`src/rtl/spi_pkg.sv`:
```
// rtl/spi_pkg.sv - shared FSM encoding, SPI mode constants and helpers for the SPI master
package spi_pkg;
  typedef enum logic [2:0] {ST_IDLE, ST_SETUP, ST_SHIFT, ST_HOLD, ST_GAP} spi_state_e;

  localparam logic CPOL_LOW   = 1'b0;
  localparam logic CPOL_HIGH  = 1'b1;
  localparam logic CPHA_LEAD  = 1'b0;
  localparam logic CPHA_TRAIL = 1'b1;

  function automatic int spi_clog2(input int n);
    int r;
    r = 0;
    while ((1 << r) < n) r++;
    return r;
  endfunction
endpackage

```
`src/rtl/spi_sync_fifo.sv`:
```
// rtl/spi_sync_fifo.sv - single-clock FIFO with wrap-bit pointers and show-ahead head word
module spi_sync_fifo
  import spi_pkg::*;
#(
  parameter int WIDTH = 8,
  parameter int DEPTH = 4
) (
  input  logic             clk,
  input  logic             rst_n,
  input  logic             push,
  input  logic [WIDTH-1:0] push_data,
  input  logic             pop,
  output logic             full,
  output logic             empty,
  output logic [WIDTH-1:0] head
);
  localparam int AW = spi_clog2(DEPTH);
  localparam logic [AW:0] PTR_ONE = (AW + 1)'(1);

  logic [AW:0]      wr_q, wr_d, rd_q, rd_d;
  logic [WIDTH-1:0] mem_q [DEPTH];
  logic [WIDTH-1:0] mem_d [DEPTH];
  logic             do_push, do_pop;

  always_comb begin
    empty   = (wr_q == rd_q);
    full    = (wr_q[AW-1:0] == rd_q[AW-1:0]) && (wr_q[AW] != rd_q[AW]);
    do_pop  = pop && !empty;
    // a pop in the same cycle frees the slot a full-FIFO push needs
    do_push = push && (!full || do_pop);
    wr_d    = do_push ? wr_q + PTR_ONE : wr_q;
    rd_d    = do_pop ? rd_q + PTR_ONE : rd_q;
    mem_d   = mem_q;
    if (do_push) mem_d[wr_q[AW-1:0]] = push_data;
  end

  assign head = mem_q[rd_q[AW-1:0]];

  always_ff @(posedge clk or negedge rst_n) begin
    if (!rst_n) begin
      wr_q <= '0;
      rd_q <= '0;
      for (int i = 0; i < DEPTH; i++) mem_q[i] <= '0;
    end else begin
      wr_q  <= wr_d;
      rd_q  <= rd_d;
      mem_q <= mem_d;
    end
  end
endmodule

```
`src/rtl/spi_master_fifo.sv`:
```
// rtl/spi_master_fifo.sv - SPI master with TX/RX FIFOs, runtime CPOL/CPHA, S_CLK divider, chip selects
module spi_master_fifo
  import spi_pkg::*;
#(
  parameter int DATA_W     = 8,
  parameter int FIFO_DEPTH = 4,
  parameter int NUM_CS     = 2,
  parameter int DIV_W      = 8
) (
  input  logic                           CLK,
  input  logic                           CLR,
  input  logic                           CPOL,
  input  logic                           CPHA,
  input  logic [DIV_W-1:0]               CLK_DIV,
  input  logic [spi_clog2(NUM_CS+1)-1:0] CS_SEL,
  input  logic [DATA_W-1:0]              TX_DATA,
  input  logic                           TX_VALID,
  output logic                           TX_READY,
  output logic [DATA_W-1:0]              RX_DATA,
  output logic                           RX_VALID,
  input  logic                           RX_READY,
  output logic                           BUSY,
  output logic                           OVERRUN,
  input  logic                           OVR_CLR,
  output logic                           S_CLK,
  output logic                           MOSI,
  input  logic                           MISO,
  output logic [NUM_CS-1:0]              CS_N
);
  localparam int CS_W   = spi_clog2(NUM_CS + 1);
  localparam int EDGE_W = spi_clog2(2 * DATA_W) + 1;
  localparam logic [EDGE_W-1:0] LAST_EDGE = EDGE_W'(2 * DATA_W - 1);
  localparam logic [EDGE_W-1:0] EDGE_ONE  = EDGE_W'(1);
  localparam logic [DIV_W-1:0]  DIV_ONE   = DIV_W'(1);

  spi_state_e        state_q, state_d;
  logic [DIV_W-1:0]  div_cnt_q, div_cnt_d, div_q, div_d;
  logic [EDGE_W-1:0] edge_q, edge_d;
  logic              cpol_q, cpol_d, cpha_q, cpha_d;
  logic [DATA_W-1:0] tx_sh_q, tx_sh_d, rx_sh_q, rx_sh_d;
  logic              s_clk_q, s_clk_d, mosi_q, mosi_d, ovr_q, ovr_d;
  logic [NUM_CS-1:0] cs_n_q, cs_n_d;
  logic              half_end, fire, lead, tx_pop, rx_push;
  logic              tx_full, tx_empty, rx_full, rx_empty;
  logic [DATA_W-1:0] tx_head;

  function automatic logic [NUM_CS-1:0] cs_decode(input logic [CS_W-1:0] sel);
    cs_decode = '1;
    for (int i = 0; i < NUM_CS; i++) if (int'(sel) == i) cs_decode[i] = 1'b0;
  endfunction

  spi_sync_fifo #(.WIDTH(DATA_W), .DEPTH(FIFO_DEPTH)) u_tx_fifo (
    .clk(CLK), .rst_n(CLR), .push(TX_VALID && !tx_full), .push_data(TX_DATA),
    .pop(tx_pop), .full(tx_full), .empty(tx_empty), .head(tx_head)
  );

  spi_sync_fifo #(.WIDTH(DATA_W), .DEPTH(FIFO_DEPTH)) u_rx_fifo (
    .clk(CLK), .rst_n(CLR), .push(rx_push), .push_data(rx_sh_q),
    .pop(RX_READY), .full(rx_full), .empty(rx_empty), .head(RX_DATA)
  );

  // received word goes in during the first HOLD cycle, so RX_VALID follows HOLD entry by one cycle
  assign rx_push = (state_q == ST_HOLD) && (div_cnt_q == '0);

  always_comb begin
    state_d   = state_q;
    div_cnt_d = div_cnt_q + DIV_ONE;
    div_d     = div_q;
    edge_d    = edge_q;
    cpol_d    = cpol_q;
    cpha_d    = cpha_q;
    tx_sh_d   = tx_sh_q;
    rx_sh_d   = rx_sh_q;
    s_clk_d   = s_clk_q;
    mosi_d    = mosi_q;
    cs_n_d    = cs_n_q;
    tx_pop    = 1'b0;
    fire      = 1'b0;
    lead      = 1'b0;
    half_end  = (div_cnt_q == div_q);
    ovr_d     = (rx_push && rx_full) ? 1'b1 : (OVR_CLR ? 1'b0 : ovr_q);

    case (state_q)
      ST_IDLE: begin
        div_cnt_d = '0;
        s_clk_d   = CPOL;
        if (!tx_empty) begin
          tx_pop  = 1'b1;
          cpol_d  = CPOL;
          cpha_d  = CPHA;
          div_d   = CLK_DIV;
          cs_n_d  = cs_decode(CS_SEL);
          state_d = ST_SETUP;
          if (CPHA == CPHA_LEAD) begin
            mosi_d  = tx_head[DATA_W-1];
            tx_sh_d = tx_head << 1;
          end else begin
            tx_sh_d = tx_head;
          end
        end
      end
      ST_SETUP: if (half_end) begin
        state_d   = ST_SHIFT;
        div_cnt_d = '0;
        edge_d    = '0;
        fire      = 1'b1;
        lead      = 1'b1;
      end
      ST_SHIFT: if (half_end) begin
        div_cnt_d = '0;
        if (edge_q == LAST_EDGE) begin
          state_d = ST_HOLD;
        end else begin
          edge_d = edge_q + EDGE_ONE;
          fire   = 1'b1;
          lead   = edge_q[0];
        end
      end
      ST_HOLD: if (half_end) begin
        state_d   = ST_GAP;
        div_cnt_d = '0;
        cs_n_d    = '1;
      end
      ST_GAP: if (half_end) begin
        state_d   = ST_IDLE;
        div_cnt_d = '0;
      end
      default: state_d = ST_IDLE;
    endcase

    // each S_CLK edge either samples MISO or advances MOSI, depending on which phase samples
    if (fire) begin
      s_clk_d = ~s_clk_q;
      if (lead ^ (cpha_q == CPHA_TRAIL)) begin
        rx_sh_d = {rx_sh_q[DATA_W-2:0], MISO};
      end else begin
        mosi_d  = tx_sh_q[DATA_W-1];
        tx_sh_d = tx_sh_q << 1;
      end
    end
  end

  always_ff @(posedge CLK or negedge CLR) begin
    if (!CLR) begin
      state_q   <= ST_IDLE;
      div_cnt_q <= '0;
      div_q     <= '0;
      edge_q    <= '0;
      cpol_q    <= CPOL_LOW;
      cpha_q    <= CPHA_LEAD;
      tx_sh_q   <= '0;
      rx_sh_q   <= '0;
      s_clk_q   <= CPOL_LOW;
      mosi_q    <= 1'b0;
      cs_n_q    <= '1;
      ovr_q     <= 1'b0;
    end else begin
      state_q   <= state_d;
      div_cnt_q <= div_cnt_d;
      div_q     <= div_d;
      edge_q    <= edge_d;
      cpol_q    <= cpol_d;
      cpha_q    <= cpha_d;
      tx_sh_q   <= tx_sh_d;
      rx_sh_q   <= rx_sh_d;
      s_clk_q   <= s_clk_d;
      mosi_q    <= mosi_d;
      cs_n_q    <= cs_n_d;
      ovr_q     <= ovr_d;
    end
  end

  assign TX_READY = !tx_full;
  assign RX_VALID = !rx_empty;
  assign BUSY     = (state_q != ST_IDLE);
  assign OVERRUN  = ovr_q;
  assign S_CLK    = s_clk_q;
  assign MOSI     = mosi_q;
  assign CS_N     = cs_n_q;
endmodule

```
`config.mk`:
```
export PLATFORM = asap7
export DESIGN_NAME = spi_master_fifo
export DESIGN_NICKNAME = d
export VERILOG_FILES = /design/src/rtl/spi_pkg.sv /design/src/rtl/spi_sync_fifo.sv /design/src/rtl/spi_master_fifo.sv
export SDC_FILE = /design/constraint.sdc
export NUM_CORES = 1
export LEC_CHECK = 0
export BUFFER_PORTS_ARGS = -buffer_cell BUFx2_ASAP7_75t_R
export CORE_MARGIN = 1
export CORE_UTILIZATION = 40
export CORNER = WC
export DETAILED_ROUTE_END_ITERATION = 6
export REMOVE_ABC_BUFFERS = 1
export SKIP_CTS_REPAIR_TIMING = 1
export SLEW_MARGIN = 40
export SYNTH_ARGS = -nofsm -noshare
export SYNTH_HDL_FRONTEND = slang
export SYNTH_SLANG_ARGS = --single-unit
```
`constraint.sdc`:
```
# times in ps, capacitances in fF
create_clock -name CLK -period 1184 [get_ports CLK]
set_clock_uncertainty 10 [all_clocks]
set_input_delay 177.6 -clock CLK [delete_from_list [all_inputs] [get_ports CLK]]
set_output_delay 177.6 -clock CLK [all_outputs]
set_load 1 [all_outputs]
```
# After elaboration in Yosys (flattened, before gate mapping)
# Cells that the tools add are included.
[op_classes] reduce_logical=31 order_cmp=6 bitwise_logic=7 mux=53 n_eq_ne=20 n_addsub=6
[ops] operator="8-bit 2-to-1 mux" n=12
[ops] operator="32-bit bitwise mux" n=2
[ops] operator="8-bit binary-select mux with 2-bit select" n=2
[ops] operator="8-bit demux with 2-bit select" n=2
[ops] operator="1-bit 2-to-1 mux" n=18
[ops] operator="3-bit 2-to-1 mux" n=6
[ops] operator="8-bit one-hot mux with 2 select lines" n=1
[ops] operator="5-bit 2-to-1 mux" n=3
[ops] operator="3-bit one-hot mux with 5 select lines" n=1
[ops] operator="2-bit != test (second input constant)" n=7
[ops] operator="3-bit by 1-bit adder with 3-bit output (second input constant)" n=4
[ops] operator="3-bit >= comparator (second input constant)" n=4
[ops] operator="2-bit inverter with 3-bit output" n=4
[ops] operator="1-bit logical AND" n=11
[ops] operator="5-bit one-hot mux with 2 select lines" n=1
[ops] operator="8-bit by 1-bit adder with 8-bit output (second input constant)" n=1
[ops] operator="8-bit equality test" n=1
[ops] operator="8-bit logical NOT" n=1
[ops] operator="2-bit nonzero test" n=4
[ops] operator="3-bit by 2-bit equality test with 1-bit output (second input constant)" n=2
[ops] operator="3-bit equality test" n=2
[ops] operator="3-bit by 1-bit < comparator with 1-bit output (second input constant)" n=2
[ops] operator="6-bit AND reduction" n=1
[ops] operator="5-bit by 1-bit adder with 5-bit output (second input constant)" n=1
[ops] operator="other kinds (20)" n=30
[totals] elab_cells=146 out_inout_bits=16 reg_bits=122 inputBits=26

# Depth between registers and ports, before layout
[depth] depth_word=9 mapped_depth=10 mapped_depth_nobuf=6

# Hierarchy
# From an unflattened synthesis, not the netlist that was laid out.
[hier_totals] hier_cells=731 hier_area_um2=101.812
[modules_own_cells] mod="spi_sync_fifo" cells_per_inst=226 area_per_inst_um2=31.230 seq_area_each_um2=14.405 instances=2
[modules_own_cells] mod="spi_master_fifo" cells_per_inst=279 area_per_inst_um2=39.351 seq_area_each_um2=17.438 instances=1

# Least setup slack after synthesis
# OpenSTA, ideal clock, no wires.
[synth_timing] kind="flip-flop to output port" startpoint="reg u_rx_fifo.rd_q[0]" endpoint="out RX_DATA[6]" setup_slack_ps=635.5 n_path_buf=2 t_arrival_ps=360.9 t_required_ps=996.4 path_stages_with_launch=7 path_cell_list="DFFASRHQNx1 -> BUFx3 -> INVx1 -> BUFx2 -> NAND2x1 -> OA211x2 -> AO21x1"
[synth_between] elab_chain_cells=4
[synth_lines] element="start: declaration" line="spi_sync_fifo.sv:20" source="logic [AW:0] wr_q, wr_d, rd_q, rd_d;"
[synth_lines] element="start signal: assignment" line="spi_sync_fifo.sv:46" source="rd_q <= rd_d;"
[synth_lines] element="2-bit inverter with 3-bit output (implied by the code)" line="spi_sync_fifo.sv:37" source="assign head = mem_q[rd_q[AW-1:0]];"
[synth_lines] element="8-bit binary-select mux with 2-bit select" line="spi_sync_fifo.sv:37"
[synth_lines] element="8-bit 2-to-1 mux (implied by the code) (2 in series)" line="spi_sync_fifo.sv:37"
[synth_lines] element="end: declaration" line="spi_master_fifo.sv:19" source="output logic [DATA_W-1:0] RX_DATA,"
# Every way passes these cells. The select of a mux whose other input is x is not followed.

# Worst setup path in the final report
[layout_timing] startpoint="reg u_rx_fifo.rd_q[1]" endpoint="out RX_DATA[1]"
# Same word-level chain as after synthesis.

==> impl_metrics.toml <==
[run_status]
outcome = "finished clean"

[floorplan]
start_util_pct = 40.8
die_h_um = 17.3
die_w_um = 17.3
ios = 42
die-area_um2 = 301
core-area_um2 = 231
rows = 56

[critical_path]
crit_required_ps = 996
worst_ep_arrival_time_ps = 490
worstPathMaxFanout = 11
endpoint_kind = "primary output"
rr_worst_depth = 9
path_class = "reg2out"
worst_setup_path_start_kind = "flop"

[worst_hold_path]
min_path_type = "in2reg"
whs_path_depth = 2

[global_route]
grt-ovfl-total = 0
grt_pass1_vias = 5545
grt_first_pass_wirelength_um = 2610
grt_max_degree = 75
grt_usage_pct = 6.57

[route]
first_iter_violations = 136
wl_m2_um = 628
m4WireLength_um = 90
vias = 5744
ant_nets = 0
first_pass_iters = 2
wl_m3_um = 788
wl_per_cell_um = 1.70
drc_errors = 0
drt-vias-per-instance = 6.33
wl_um = 1550

[cts]
clock_sinks = 122
clkTransAtPathRegs_ps = 22
clk_latency_ps = 123
cts_buffers = 17
cts_max_path_buffers = 2
cts_tree = "built"
cts_root_buf = "BUFx4"
htreeDepth = 4

[power]
peakVddDrop_v = 0.00122
powerDensity_nw_per_um2 = 4270
leakage_nw = 1080
p_total_w = 0.000467

[sta]
min_period_ps = 677
setup_viol = 0
worstMarginPinSlew_ps = 178
fmax_ghz = 1.48
postLayoutSetupSlackWorst_ps = 507
slew_headroom_pct = 44.2
maxSlewViolCount = 0
final_hold_viol_count = 0
rsz0062_at_grt = "no"
timing.final.crit_share_pct = 57.2
final.setup.tns_ps = 0

[cells_and_area]
fin_util_pct = 47.4
syn2layout_area_growth_pct = 16.2
nets = 810
insertedDiodeCount = 0
final_area_um2 = 109
drive_gt1_share_pct = 28.1

[synthesis]
synthCells = 628
synth_flop_cell = "DFFASRHQNx1"
yosysWarningCount = 1
synth_largest_area_cell = "DFFASRHQNx1"
async_reset_ff_share_pct = 100
synth_area_um2 = 94.2
synth_top_area_share_pct = 49.1
ys_types = 36
synthTopCellsByArea = "DFFASRHQNx1, AO21x1, NOR2x1, NAND2x1, OA211x2"
synth_common_cells = "DFFASRHQNx1, AO21x1, INVx1, NOR2x1, NAND2x1"
yosysMostFrequentCell = "DFFASRHQNx1"
syn_avg_cell_area_um2 = 0.150
ys_seq_area_share_pct = 49.1
synth_seq_cells = 122

[placement]
place_ws_ps = 631
portBuffers = 41
dpl.hpwl_um = 1110
place.gp.congestion = 0.533
dpl_cell_area_um2 = 103

[flow_run]
maxCapViolations = 0
## metal layers
| metal | track usage, % | part of all wire, % | vias up |
|---|---|---|---|
| M1 | - | - | 2248 |
| M6 | 0 | 0 | 0 |
| M4 | 1.92 | 5.8 | 36 |
| M2 | 14.6 | 41 | 3264 |
| M5 | 2.15 | 2.6 | 0 |
| M3 | 13.5 | 51 | 196 |
| M7 | 0 | 0 | - |
## worst paths after layout
check,start,end,slack [ps]
setup / recovery,u_rx_fifo.rd_q[1]$_DFFE_PN0P_,RX_DATA[1],507
hold / removal,CS_SEL[0],CS_N[1]$_DFFE_PN1P_,59
setup reg to reg,u_tx_fifo.rd_q[1]$_DFFE_PN0P_,u_tx_fifo.mem_q[11]$_DFFE_PN0P_,636
hold reg to reg,CS_N[1]$_DFFE_PN1P_,CS_N[1]$_DFFE_PN1P_,77
max in group asynchronous,CLR,u_tx_fifo.mem_q[27]$_DFFE_PN0P_,883
min in group asynchronous,CLR,u_rx_fifo.mem_q[8]$_DFFE_PN0P_,67
## report_power, final
part	switching (W)	internal [W]	leakage (nW)
clock	0.0000369	0.0000712	109
sequential	0.0000353	0.000136	292
combinational	0.0000794	0.000107	682
## kinds of logic (layout without fill, tap and decap cells)
kind of cell / count (synthesis) / in the layout / synth area share (%)
AOI/OAI and AO/OA: 161 / 161 / 17.8
xor gates and xnor gates: 32 / 32 / 5.47
adders and majority gates: 1 / 1 / 0.139
buffers and inverters: 101 / 148 / 6.58
DFF: 122 / 122 / 49.1
other: 1 / 122 / 0.0464
and+or+nand+nor: 210 / 210 / 20.9
## critical path, cell delays in order (launching register included)
cell         delay (ps)
DFFASRHQNx1         144
INVx1                73
OA211x2              83
AO21x1               35
BUFx2                32
## placed cells by master, fill, tap and decap left out, types with 4 or more instances in the layout
master	n
AND2x2	30
AND2x4	13
AND3x1	20
AO21x1	69
AO21x2	5
AO221x1	7
AOI21x1	26
BUFx10	21
BUFx2	42
BUFx3	6
BUFx8	4
DFFASRHQNx1	122
INVx1	64
NAND2x1	51
NOR2x1	58
OA211x2	27
OA21x2	21
OR2x2	8
OR3x1	14
OR4x1	5
TIEHIx1	122
XNOR2x2	14
XOR2x2	17
## registers in the layout, summed over array words and instances, names as in the netlist
name	flops
state_q	3
tx_sh_q	8
div_cnt_q	8
u_rx_fifo.wr_q	3
u_tx_fifo.wr_q	3
rx_sh_q	8
u_tx_fifo.mem_q	32
edge_q	5
u_rx_fifo.rd_q	3
OVERRUN	1
u_tx_fifo.rd_q	3
CS_N	2
div_q	8
cpha_q	1
u_rx_fifo.mem_q	32
MOSI	1
S_CLK	1
## metrics by stage
step / cells / hold slack (ps)
after floorplan: 713 / 73.0
after global placement: 868 / 77.0
after detailed placement: 875 / 77.7
after CTS: 906 / 56.2
after global routing: 908 / 52.7
final: 908 / 58.7
## layout make-up
cell class	instances	area, µm²
Fill cell	1146	122
Sequential cell	122	46.2
Multi-Input combinational cell	404	41.7
Tie cell	122	5.34
Clock buffer	28	5.23
Timing Repair Buffer	52	4.61
Tap cell	112	3.27
Inverter	65	2.86
Clock inverter	3	0.233
Power figures use the tool's default switching activity.
